[src/rtl/datapath_pkg.sv]
// datapath_pkg: state encodings and helpers shared by the multicycle datapath units
package datapath_pkg;
  localparam logic ST_IDLE = 1'b0;
  localparam logic ST_RUN  = 1'b1;

  function automatic int clog2(input int v);
    int r = 0;
    while ((1 << r) < v) r++;
    return r;
  endfunction
endpackage

[src/rtl/div_step.sv]
// div_step: one restoring-division iteration (shift in a dividend bit, trial-subtract the divisor)
module div_step
  import datapath_pkg::*;
#(
  parameter int DATAWIDTH = 8
) (
  input  logic [DATAWIDTH-1:0] prem_i,
  input  logic                 bit_i,
  input  logic [DATAWIDTH-1:0] dvs_i,
  output logic [DATAWIDTH-1:0] prem_o,
  output logic                 q_o
);
  logic [DATAWIDTH:0] sh;
  logic [DATAWIDTH:0] diff;

  // The partial remainder is always below the divisor, so a W+1 bit difference
  // has its top bit set exactly when the trial subtraction borrows.
  always_comb begin
    sh     = {prem_i, bit_i};
    diff   = sh - {1'b0, dvs_i};
    q_o    = ~diff[DATAWIDTH];
    prem_o = q_o ? diff[DATAWIDTH-1:0] : sh[DATAWIDTH-1:0];
  end
endmodule

[src/rtl/seq_divider.sv]
// seq_divider: multicycle unsigned restoring divider, one quotient bit per clock
module seq_divider
  import datapath_pkg::*;
#(
  parameter int DATAWIDTH = 8
) (
  input  logic                 Clk,
  input  logic                 Rst_n,
  input  logic                 start,
  input  logic [DATAWIDTH-1:0] a,
  input  logic [DATAWIDTH-1:0] b,
  output logic                 busy,
  output logic                 done,
  output logic [DATAWIDTH-1:0] quot,
  output logic [DATAWIDTH-1:0] rem,
  output logic                 div_by_zero
);
  localparam int CW = clog2(DATAWIDTH + 1);

  logic                 state_q;
  logic [CW-1:0]        cnt_q;
  logic [DATAWIDTH-1:0] dvd_q;
  logic [DATAWIDTH-1:0] dvs_q;
  logic [DATAWIDTH-1:0] prem_q;
  logic [DATAWIDTH-1:0] quot_q;
  logic [DATAWIDTH-1:0] rem_q;
  logic                 busy_q;
  logic                 done_q;
  logic                 dbz_q;
  logic [DATAWIDTH-1:0] prem_d;
  logic [DATAWIDTH-1:0] dvd_d;
  logic                 qbit;

  div_step #(.DATAWIDTH(DATAWIDTH)) u_step (
    .prem_i(prem_q),
    .bit_i (dvd_q[DATAWIDTH-1]),
    .dvs_i (dvs_q),
    .prem_o(prem_d),
    .q_o   (qbit)
  );

  // The dividend register doubles as the quotient accumulator: bits shift out the top, quotient bits in at the bottom.
  always_comb dvd_d = {dvd_q[DATAWIDTH-2:0], qbit};

  // Handshake FSM; results are written only on a completing edge so the outputs never show partial values.
  always_ff @(posedge Clk or negedge Rst_n) begin
    if (!Rst_n) begin
      state_q <= ST_IDLE;
      cnt_q   <= '0;
      dvd_q   <= '0;
      dvs_q   <= '0;
      prem_q  <= '0;
      quot_q  <= '0;
      rem_q   <= '0;
      busy_q  <= 1'b0;
      done_q  <= 1'b0;
      dbz_q   <= 1'b0;
    end else begin
      done_q <= 1'b0;
      if (state_q == ST_IDLE) begin
        if (start && b == '0) begin
          quot_q <= '1;
          rem_q  <= a;
          dbz_q  <= 1'b1;
          done_q <= 1'b1;
        end else if (start) begin
          dvd_q   <= a;
          dvs_q   <= b;
          prem_q  <= '0;
          cnt_q   <= '0;
          dbz_q   <= 1'b0;
          busy_q  <= 1'b1;
          state_q <= ST_RUN;
        end
      end else begin
        dvd_q  <= dvd_d;
        prem_q <= prem_d;
        cnt_q  <= cnt_q + CW'(1);
        if (cnt_q == CW'(DATAWIDTH - 1)) begin
          quot_q  <= dvd_d;
          rem_q   <= prem_d;
          done_q  <= 1'b1;
          busy_q  <= 1'b0;
          state_q <= ST_IDLE;
        end
      end
    end
  end

  assign busy        = busy_q;
  assign done        = done_q;
  assign quot        = quot_q;
  assign rem         = rem_q;
  assign div_by_zero = dbz_q;
endmodule

[config.mk]
export PLATFORM = ihp-sg13g2
export DESIGN_NAME = seq_divider
export DESIGN_NICKNAME = d
export VERILOG_FILES = /design/src/rtl/datapath_pkg.sv /design/src/rtl/div_step.sv /design/src/rtl/seq_divider.sv
export SDC_FILE = /design/constraint.sdc
export NUM_CORES = 1
export LEC_CHECK = 0
export ABC_AREA = 1
export BUFFER_PORTS_ARGS = -buffer_cell sg13g2_buf_2
export CAP_MARGIN = 20
export CORE_MARGIN = 25
export CORE_UTILIZATION = 30
export CTS_CLUSTER_DIAMETER = 80
export DETAILED_ROUTE_END_ITERATION = 10
export SETUP_SLACK_MARGIN = 0.02
export SLEW_MARGIN = 5
export SYNTH_ARGS = -nofsm -noshare
export SYNTH_HDL_FRONTEND = slang
export SYNTH_SLANG_ARGS = --single-unit
[constraint.sdc]
create_clock -name Clk -period 1.4 [get_ports Clk]
set_input_delay 0.21 -clock Clk [delete_from_list [all_inputs] [get_ports Clk]]
set_output_delay 0.21 -clock Clk [all_outputs]
set_load 0.02 [all_outputs]
==> out/qor.yml, run 1 <==
run_status:
  status: "finished with violations"
  violations: "setup timing"
routing:
  drt_wl_total_um: 8553
  via_count: 2078
  routed_via_density: 5.234
  first_iter_violations: 92
  drc_errors: 0
  post_drt_wl_per_cell_um: 21.54
  firstDrtPassIters: 4
  final_antenna_net_count: 0
global_route:
  grt_use_metal4_pct: 0
  grt_pass1_vias: 2275
  grt_max_degree: 9
  grt_pass1_wl_um: 13620
  antenna_found_initial: 0
  grt_use_metal3_pct: 7.683
  grt_overflow: 0
  busiest_layer: "Metal2"
  track_usage_pct: 4.249
  metal2_usage_pct: 9.477
timing:
  report.final.slew_viol_count: 0
  hold_violations: 0
  tightest_slew_ns: 0.2874
  finalCritPeriodShare_pct: 105.9
  relSlewSlack_pct: 88.54
  setup_slack_ns: -0.08252
  setup_viol: 18
  drv_fanout: 0
  skew_ns: 0.008565
  fmax_ghz: 0.6745
  min_period_ns: 1.483
  rsz0062_at_grt: "true"
synthesis:
  synth_area_leaders: "dfrbpq_1 (55%), nand2_1 (9.3%), o21ai_1 (5.7%), nand3_1 (4.5%), inv_1 (4.3%)"
  syn-cell-area_um2: 4275
  ys_top_cells_by_count: "nand2_1 (55), dfrbpq_1 (48), inv_1 (34), o21ai_1 (27), nand3_1 (21)"
  synth_nets: 293
  netlist_instances: 274
  synth_top_area_cell: "dfrbpq_1"
  yosys_warnings: 1
  ys.flop_type: "dfrbpq_1"
  ys_ff_latch: 48
  seq_area_frac_synth_pct: 55.01
  yosysMostFrequentCell: "nand2_1"
  yosysUniqueCellTypes: 23
  avgSynthCellArea_um2: 15.60
  synth_top_area_share_pct: 55.01
clock_tree:
  clk_path_buf_depth: 2
  cts.sinks: 48
  cts_root_buf: "buf_4"
  path_clk_slew_ns: 0.05
  cts-buffers-inserted: 9
  htree_num_levels: 3
  cts_tree: "built"
  clk_latency_ns: 0.23
placement:
  hpwl_um: 6742
  gp_congestion: 0.5013
  portBuffers: 37
final_layout:
  multi_input_area_um2: 1727
  utilization_pct: 39.23
  fillerInstances: 937
  area_delta_synth_final_pct: 27.50
  antenna_cells: 0
  layout-drive-gt1-share_pct: 23.17
  nNetsFinal: 418
  seqCellArea_um2: 2355
floorplan:
  die_area_um2: 28690
  die_y_um: 169.4
  rows: 31
  start_util_pct: 30.77
  tapCellCount: 0
  die_w_um: 169.4
  ioPinCount: 38
  core_area_um2: 13890
critical_path:
  crit_path_start_kind: "register"
  arrival_ns: 1.58
  crit_type: "register to register"
  cp_data_required_time_ns: 1.50
  end_kind: "register"
  path_max_fanout: 3
worst_hold_path:
  hold_class: "input port to register"
flow_run:
  cap_violations: 0
## cell families after synthesis
family	share of synthesized area, %
simple gates	24.03
xor+xnor	4.415
mux	0.4245
flops	55.01
buf+inv	5.773
compound gates	10.35
## worst max-delay path, cell delays in order, from the launching register on
cell      delay (ns)
dfrbpq_1        0.18
inv_2           0.04
buf_1           0.06
buf_1           0.06
buf_1           0.06
buf_1           0.06
buf_1           0.06
buf_1           0.06
buf_1           0.06
buf_1           0.06
buf_1           0.07
buf_1           0.06
buf_1           0.06
buf_1           0.07
buf_1           0.06
buf_1           0.06
buf_1           0.06
buf_2           0.07
buf_1           0.06
o21ai_1         0.08
## through the flow
stage | TNS [ns] | cells | hold WS, ns | cell area [um^2] | setup WS, ns
2_1_floorplan | -0.2157 | 274 | 0.2812 | 4275 | -0.03081
3_3_place_gp | -0.8856 | 365 | 0.2780 | 5046 | -0.07960
3_5_place_dp | -1.507 | 365 | 0.2813 | 5046 | -0.1249
4_1_cts | -0.9871 | 398 | 0.1275 | 5431 | -0.08379
5_1_grt | -3.433 | 397 | 0.1238 | 5450 | -0.2203
6_report | -0.9274 | 397 | 0.1397 | 5450 | -0.08252
## final cells by class
cell class	instances	area share [%]
Timing Repair Buffer	120	18.97
Multi-Input combinational cell	184	31.69
Clock buffer	9	2.397
Inverter	36	3.728
Sequential cell	48	43.21
## final timing paths
path                                      start                   end  slack, ns  cells past startpoint
setup / recovery           dvs_q[1]$_DFFE_PN0P_  dvs_q[1]$_DFFE_PN0P_      -0.08                     19
hold / removal                             b[2]  dvs_q[2]$_DFFE_PN0P_       0.14                      3
setup reg to reg           dvs_q[1]$_DFFE_PN0P_  dvs_q[1]$_DFFE_PN0P_      -0.08                     19
hold reg to reg             quot[5]$_DFFE_PN0P_   quot[5]$_DFFE_PN0P_       0.29                      2
max in group asynchronous                 Rst_n  dvd_q[6]$_DFFE_PN0P_       0.78                      3
min in group asynchronous                 Rst_n      busy$_DFFE_PN0P_       0.18                      1
## state kept, by name, indices dropped and copies added, names as in the netlist
| signal | cells |
|---|---|
| dvd_q | 8 |
| busy | 1 |
| cnt_q | 4 |
| dvs_q | 8 |
| div_by_zero | 1 |
| quot | 8 |
| done | 1 |
| state_q | 1 |
| prem_q | 8 |
| rem | 8 |
## layout by cell type (no fill, tap or decap), drive strengths merged
master and n:
a21o 2, a21oi 7, a22oi 10, and2 1, buf 129, dfrbpq 48
inv 36, mux2 1, nand2 63, nand2b 1, nand3 21, nor2 20
nor2b 15, nor3 2, nor4 1, o21ai 27, xnor2 9, xor2 4
## per-layer routing
layer	part of all wire, %	vias up	wire length, um
Metal5	0	-	0
Metal3	48	20	4135
Metal1	-	1168	-
Metal2	50	890	4318
Metal4	1.2	0	99
## what timing repair did
action                                  4_1_cts  5_1_grt
gates resized for setup                      14        6
setup buffers                                25        0
pin swaps                                     9       10
endpoints found under the setup margin       18       19
hold buffers                                  0        0
Power of run 1 is not shown: default switching activity piles up to over one toggle a cycle in this logic, so the estimate is an artifact.
==> inputs of run 2 (changes only) <==
--- a/config.mk
+++ b/config.mk
@@ -8,11 +8,11 @@
 export ABC_AREA = 1
 export BUFFER_PORTS_ARGS = -buffer_cell sg13g2_buf_2
 export CAP_MARGIN = 20
-export CORE_MARGIN = 25
 export CORE_UTILIZATION = 30
 export CTS_CLUSTER_DIAMETER = 80
 export DETAILED_ROUTE_END_ITERATION = 10
 export SETUP_SLACK_MARGIN = 0.02
+export SKIP_LAST_GASP = 1
 export SLEW_MARGIN = 5
 export SYNTH_ARGS = -nofsm -noshare
 export SYNTH_HDL_FRONTEND = slang
==> run 2 against run 1 <==
  * The run still ends with setup timing unresolved
  * Clock-buffer cell count stayed put
  * Register-to-register slack worse by 0.11 ns
  * Fmax is 6.9% lower
  * Non-clock buffer count is 13 lower
  * Global-route usage is 0.64 points higher
  * Sequential share of layout area is 0.93 points higher
  * Via count is 2.8% lower
  * Final area is 2.0% lower
  * Critical path type unchanged
  * Highest routed layer unchanged
==> out/qor.yml, run 2 (synthesized netlist as in run 1, its figures left out) <==
timing:
  min_period_ns: 1.593  # was 1.483 ns
  report.final.slew_viol_count: 0  # unchanged
  relSlewSlack_pct: 89.54  # was 88.54%
  tightest_slew_ns: 0.2623  # was 0.2874 ns
  setup_slack_ns: -0.1929  # was -0.08252 ns
  setup_viol: 18  # unchanged
  hold_violations: 0  # unchanged
  rsz0062_at_grt: "true"  # unchanged
  fmax_ghz: 0.6278  # was 0.6745 GHz
  skew_ns: 0.004779  # was 0.008565 ns
  finalCritPeriodShare_pct: 113.8  # was 105.9%
  drv_fanout: 0  # unchanged
  hold_ws_ns: 0.1467  # was 0.1397 ns
routing:
  metal4WireLength_um: 178  # was 99 um
  via_count: 2020  # was 2,078
  first_iter_violations: 109  # was 92
  metal3WireLength_um: 3742  # was 4135 um
  firstDrtPassIters: 4  # unchanged
  post_drt_wl_per_cell_um: 21.37  # was 21.54 um
  routed_via_density: 5.260  # was 5.234
  drt_wl_total_um: 8205  # was 8553 um
  wl_metal2_um: 4284  # was 4318 um
  drc_errors: 0  # unchanged
  final_antenna_net_count: 0  # unchanged
  top_layer_used: "Metal4"  # unchanged
critical_path:
  end_kind: "register"  # unchanged
  cpPeakStageDelay_ns: 0.18  # about the same
  worstPathCellList: "inv_2 -> nor2_2 -> o21ai_1 -> nand2_1 -> nand2_2 -> nand2_2 -> nand2_2 -> nand2_2 -> nand3_1 -> nand3_1 -> nand2_2 -> buf_1 -> nand3_1 -> nand2_2 -> nor2_2 -> buf_8 -> nand2_2 -> nand3_1 -> nor2b_1"  # was inv_2 -> buf_1 -> buf_1 -> buf_1 -> buf_1 -> buf_1 -> buf_1 -> buf_1 -> buf_1 -> buf_1 -> buf_1 -> buf_1 -> buf_1 -> buf_1 -> buf_1 -> buf_1 -> buf_2 -> buf_1 -> o21ai_1
  crit_top_cell: "nand2_2"  # was buf_1
  arrival_ns: 1.71  # was 1.58 ns
  crit_path_start_kind: "register"  # unchanged
  cp_top_family: "simple AND/OR/NAND/NOR gates"  # was buffers and inverters
  crit_type: "register to register"  # unchanged
  path_max_fanout: 8  # was 3
  cp_data_required_time_ns: 1.52  # was 1.50 ns
  crit_buf_inv: 3  # was 18
  cp_slowest_cell: "dfrbpq_1"  # unchanged
final_layout:
  utilization_pct: 38.28  # was 39.23%
  multi_input_area_um2: 1736  # was 1727 um^2
  layout-drive-gt1-share_pct: 23.70  # was 23.17%
  fillerInstances: 915  # was 937
  seqCellArea_um2: 2357  # was 2355 um^2
  mostFrequentLayoutCells: "buf_1 (59), dfrbpq_1 (45), buf_2 (44), nand2_1 (41), inv_1 (34)"  # was buf_1 (68), dfrbpq_1 (46), buf_2 (46), nand2_1 (41), inv_1 (34)
  area_delta_synth_final_pct: 24.92  # was 27.50%
  antenna_cells: 0  # unchanged
  nNetsFinal: 405  # was 418
  layout_commonest_cell: "buf_1"  # unchanged
global_route:
  grt_pass1_wl_um: 12950  # was 13,620 um
  grt_max_degree: 9  # unchanged
  grt_overflow: 0  # unchanged
  track_usage_pct: 4.888  # was 4.249%
  antenna_found_initial: 0  # unchanged
  grt_pass1_vias: 2185  # was 2,275
floorplan:
  core_area_um2: 13950  # was 13,890 um^2
  ioPinCount: 38  # unchanged
  start_util_pct: 30.65  # was 30.77%
  die_w_um: 154.4  # was 169.4 um
  die_area_um2: 23830  # was 28,690 um^2
  rows: 31  # unchanged
  die_y_um: 154.4  # was 169.4 um
  tapCellCount: 0  # unchanged
clock_tree:
  cts-buffers-inserted: 9  # unchanged
  cts_root_buf: "buf_4"  # unchanged
  htree_num_levels: 3  # unchanged
  cts_tree: "built"  # unchanged
  path_clk_slew_ns: 0.04  # was 0.05 ns
  clk_path_buf_depth: 2  # unchanged
  clk_latency_ns: 0.23  # about the same
  cts.sinks: 48  # unchanged
flow_run:
  cap_violations: 0  # unchanged
run_status:
  violations: "setup timing"  # unchanged
  status: "finished with violations"  # unchanged
placement:
  portBuffers: 37  # unchanged
  gp_congestion: 0.4828  # was 0.5013
  hpwl_um: 6372  # was 6742 um
worst_hold_path:
  hold_class: "input port to register"  # unchanged
[run 2: routing by layer]
| layer | GRT usage (%) | vias up |
|---|---|---|
| Metal1 | - | 1141 |
| Metal2 | 11.99 | 853 |
| Metal3 | 8.010 | 26 |
| Metal4 | 0 | 0 |
| Metal5 | 0 | - |
[run 2: worst min-delay path: stages]
cell and delay (ns):
buf_2 0.06, nand2_1 0.04, o21ai_1 0.04
[run 2: worst paths after layout]
| path | slack, ns | cells after the start | to | from |
|---|---|---|---|---|
| worst max-delay path | -0.19 | 19 | rem[2]$_DFFE_PN0P_ | dvs_q[1]$_DFFE_PN0P_ |
| max in group asynchronous | 0.81 | 3 | prem_q[1]$_DFFE_PN0P_ | Rst_n |
| worst min-delay path | 0.15 | 3 | dvs_q[4]$_DFFE_PN0P_ | b[4] |
| worst min register to register | 0.29 | 2 | quot[6]$_DFFE_PN0P_ | quot[6]$_DFFE_PN0P_ |
| min in group asynchronous | 0.22 | 1 | dvd_q[0]$_DFFE_PN0P_ | Rst_n |
| worst max register to register | -0.19 | 19 | rem[2]$_DFFE_PN0P_ | dvs_q[1]$_DFFE_PN0P_ |
[run 2: stage by stage]
step                      area, um^2  cells  setup TNS, ns  setup WS [ns]
after floorplan                 4275    274        -0.2157       -0.03081
after global placement          5039    363        -0.8898       -0.09204
after detailed placement        5039    363         -1.663        -0.1631
after CTS                       5305    383         -1.168        -0.1136
after global routing            5340    384         -5.361        -0.3403
final                           5340    384         -2.594        -0.1929
[run 2: final cells by class]
cell class / instances / area share, %
sequential: 48 / 44.14
multi-input combinational: 184 / 32.52
timing repair buffer: 107 / 17.09
inverter: 36 / 3.806
clock buffer: 9 / 2.446
[run 2: what timing repair did]
action,in CTS,in global routing
setup buffers,11,1
gates resized for setup,13,7
endpoints found under the setup margin,17,18
pin swaps,5,4
endpoints found under the hold margin,0,0
hold buffers,0,0
Power of run 2 is left out for the same reason.
==> inputs of run 3 (changes only) <==
--- a/config.mk
+++ b/config.mk
@@ -17,3 +17,4 @@
 export SYNTH_ARGS = -nofsm -noshare
 export SYNTH_HDL_FRONTEND = slang
 export SYNTH_SLANG_ARGS = --single-unit
+export TNS_END_PERCENT = 1
==> run 3 against run 2 <==
  * The run still ends with setup timing unresolved
  * Setup slack better by 0.0093 ns
  * Critical path type unchanged
  * Via count up 1.8%
  * Non-clock buffer count down 1
  * Utilization down 0.43 points
  * Final area down 1.1%
  * Sequential share of layout area up 0.47 points
  * Largest cell class unchanged
  * Highest routed layer unchanged
  * Sequential cell count unchanged
==> out/qor.yml, run 3 (synthesized netlist as in run 1, its figures left out) <==
timing:
  hold_violations: 0  # unchanged
  hold_ws_ns: 0.1475  # was 0.1467 ns
  relSlewSlack_pct: 90.95  # was 89.54%
  min_period_ns: 1.584  # was 1.593 ns
  tns_ns: -2.480  # was -2.594 ns
  setup_slack_ns: -0.1836  # was -0.1929 ns
  drv_fanout: 0  # unchanged
  skew_ns: 0.006046  # was 0.004779 ns
  tightest_slew_ns: 0.2270  # was 0.2623 ns
  setup_viol: 17  # was 18
  finalCritPeriodShare_pct: 113.1  # was 113.8%
  rsz0062_at_grt: "true"  # unchanged
  fmax_ghz: 0.6315  # was 0.6278 GHz
  report.final.slew_viol_count: 0  # unchanged
final_layout:
  fillerInstances: 925  # was 915
  nNetsFinal: 404  # was 405
  antenna_cells: 0  # unchanged
  layout-drive-gt1-share_pct: 19.84  # was 23.70%
  layout_commonest_cell: "buf_1"  # unchanged
  area_delta_synth_final_pct: 23.51  # was 24.92%
  utilization_pct: 37.85  # was 38.28%
  mostFrequentLayoutCells: "buf_1 (59), nand2_1 (52), dfrbpq_1 (46), buf_2 (43), inv_1 (34)"  # was buf_1 (59), dfrbpq_1 (45), buf_2 (44), nand2_1 (41), inv_1 (34)
run_status:
  status: "finished with violations"  # unchanged
  violations: "setup timing"  # unchanged
clock_tree:
  path_clk_slew_ns: 0.05  # was 0.04 ns
  cts-buffers-inserted: 9  # unchanged
  clk_latency_ns: 0.23  # about the same
  cts_tree: "built"  # unchanged
  cts_root_buf: "buf_4"  # unchanged
  cts.sinks: 48  # unchanged
  cts_hold_buffers: 0  # unchanged
  htree_num_levels: 3  # unchanged
  clk_path_buf_depth: 2  # unchanged
critical_path:
  crit_top_cell: "nand2_2"  # unchanged
  cp_slowest_cell: "dfrbpq_2"  # was dfrbpq_1
  cpPeakStageDelay_ns: 0.20  # was 0.18 ns
  path_max_fanout: 4  # was 8
  cp_top_family: "simple AND/OR/NAND/NOR gates"  # unchanged
  worstPathCellList: "inv_4 -> nor2_2 -> o21ai_1 -> nand2_1 -> nand2_2 -> nand2_2 -> nand2_2 -> nand2_2 -> nand3_1 -> nand3_1 -> nand2_2 -> nand2_2 -> xnor2_1 -> nor2_2 -> buf_2 -> nand2_2 -> nand3_1 -> nor2b_1"  # was inv_2 -> nor2_2 -> o21ai_1 -> nand2_1 -> nand2_2 -> nand2_2 -> nand2_2 -> nand2_2 -> nand3_1 -> nand3_1 -> nand2_2 -> buf_1 -> nand3_1 -> nand2_2 -> nor2_2 -> buf_8 -> nand2_2 -> nand3_1 -> nor2b_1
  arrival_ns: 1.70  # was 1.71 ns
  crit_type: "register to register"  # unchanged
  end_kind: "register"  # unchanged
  cp_data_required_time_ns: 1.51  # was 1.52 ns
  crit_path_start_kind: "register"  # unchanged
  crit_buf_inv: 2  # was 3
pwr:
  p_leak_nw: 558.6
  ir_drop_mv: 15.78
  powerDensity_nw_per_um2: 1256
flow_run:
  cap_violations: 0  # unchanged
routing:
  post_drt_wl_per_cell_um: 22.01  # was 21.37 um
  first_iter_violations: 108  # was 109
  routed_via_density: 5.371  # was 5.260
  final_antenna_net_count: 0  # unchanged
  drc_errors: 0  # unchanged
  drt_wl_total_um: 8430  # was 8205 um
  via_count: 2057  # was 2,020
  firstDrtPassIters: 4  # unchanged
global_route:
  grt_max_degree: 9  # unchanged
  grt_pass1_wl_um: 13500  # was 12,950 um
  grt_overflow: 0  # unchanged
  grt_pass1_vias: 2236  # was 2,185
  track_usage_pct: 5.072  # was 4.888%
  antenna_found_initial: 0  # unchanged
floorplan:
  ioPinCount: 38  # unchanged
  die_area_um2: 23830  # unchanged
  core_area_um2: 13950  # unchanged
  die_y_um: 154.4  # unchanged
  tapCellCount: 0  # unchanged
  start_util_pct: 30.65  # unchanged
  rows: 31  # unchanged
  die_w_um: 154.4  # unchanged
worst_hold_path:
  hold_class: "input port to register"  # unchanged
placement:
  portBuffers: 37  # unchanged
  post-place-ws_ns: -0.1772  # was -0.1631 ns
  hpwl_um: 6778  # was 6372 um
  gp_congestion: 0.4857  # was 0.4828
==> run 3: report_power, final <==
part / total, W / switching, W / internal (W)
Sequential: 0.00311 / 0.000250 / 0.00286
Clock: 0.000523 / 0.000286 / 0.000236
Combinational: 0.00300 / 0.00163 / 0.00137
Total: 0.00663 / 0.00217 / 0.00446
==> run 3: worst paths after layout <==
check / start / end / slack (ns) / depth (start not counted)
worst max-delay path: dvs_q[0]$_DFFE_PN0P_ / rem[1]$_DFFE_PN0P_ / -0.18 / 18
worst min-delay path: b[4] / dvs_q[4]$_DFFE_PN0P_ / 0.15 / 3
worst max register to register: dvs_q[0]$_DFFE_PN0P_ / rem[1]$_DFFE_PN0P_ / -0.18 / 18
worst min register to register: quot[4]$_DFFE_PN0P_ / quot[4]$_DFFE_PN0P_ / 0.29 / 2
max in group asynchronous: Rst_n / rem[7]$_DFFE_PN0P_ / 0.78 / 3
min in group asynchronous: Rst_n / div_by_zero$_DFFE_PN0P_ / 0.24 / 1
==> run 3: metal layers <==
| metal | routed length, um | up-vias | track usage [%] |
|---|---|---|---|
| Metal5 | 0 | - | 0 |
| Metal4 | 196 | 0 | 0 |
| Metal1 | - | 1137 | - |
| Metal3 | 3729 | 35 | 7.951 |
| Metal2 | 4504 | 885 | 12.91 |
==> run 3: tightest hold or removal path: stages <==
cell and delay, ns:
buf_2 0.06, nand2_1 0.04, o21ai_1 0.04
==> run 3: layout make-up <==
cell class	count	area (um^2)	area share, %
inverter	36	203.2	3.849
timing repair buffer	106	903.6	17.11
clock buffer	9	130.6	2.474
sequential	48	2355	44.60
multi-input combinational	184	1687	31.96
==> run 3: stage by stage <==
stage	cell area, um^2	std cells	power (W)
final	5280	383	0.006629
after global placement	5102	370	0.005912
after floorplan	4275	274	0.004802
after global routing	5280	383	0.007125
after CTS	5278	383	0.006684
after detailed placement	5102	370	0.006016
==> run 3: timing repair <==
action / CTS / global route
cloned: 0 / 0
resized for setup: 4 / 1
endpoints found under the setup margin: 17 / 18
pin swaps: 1 / 0
setup buffers: 4 / 0
Power figures use the tool's default switching activity.
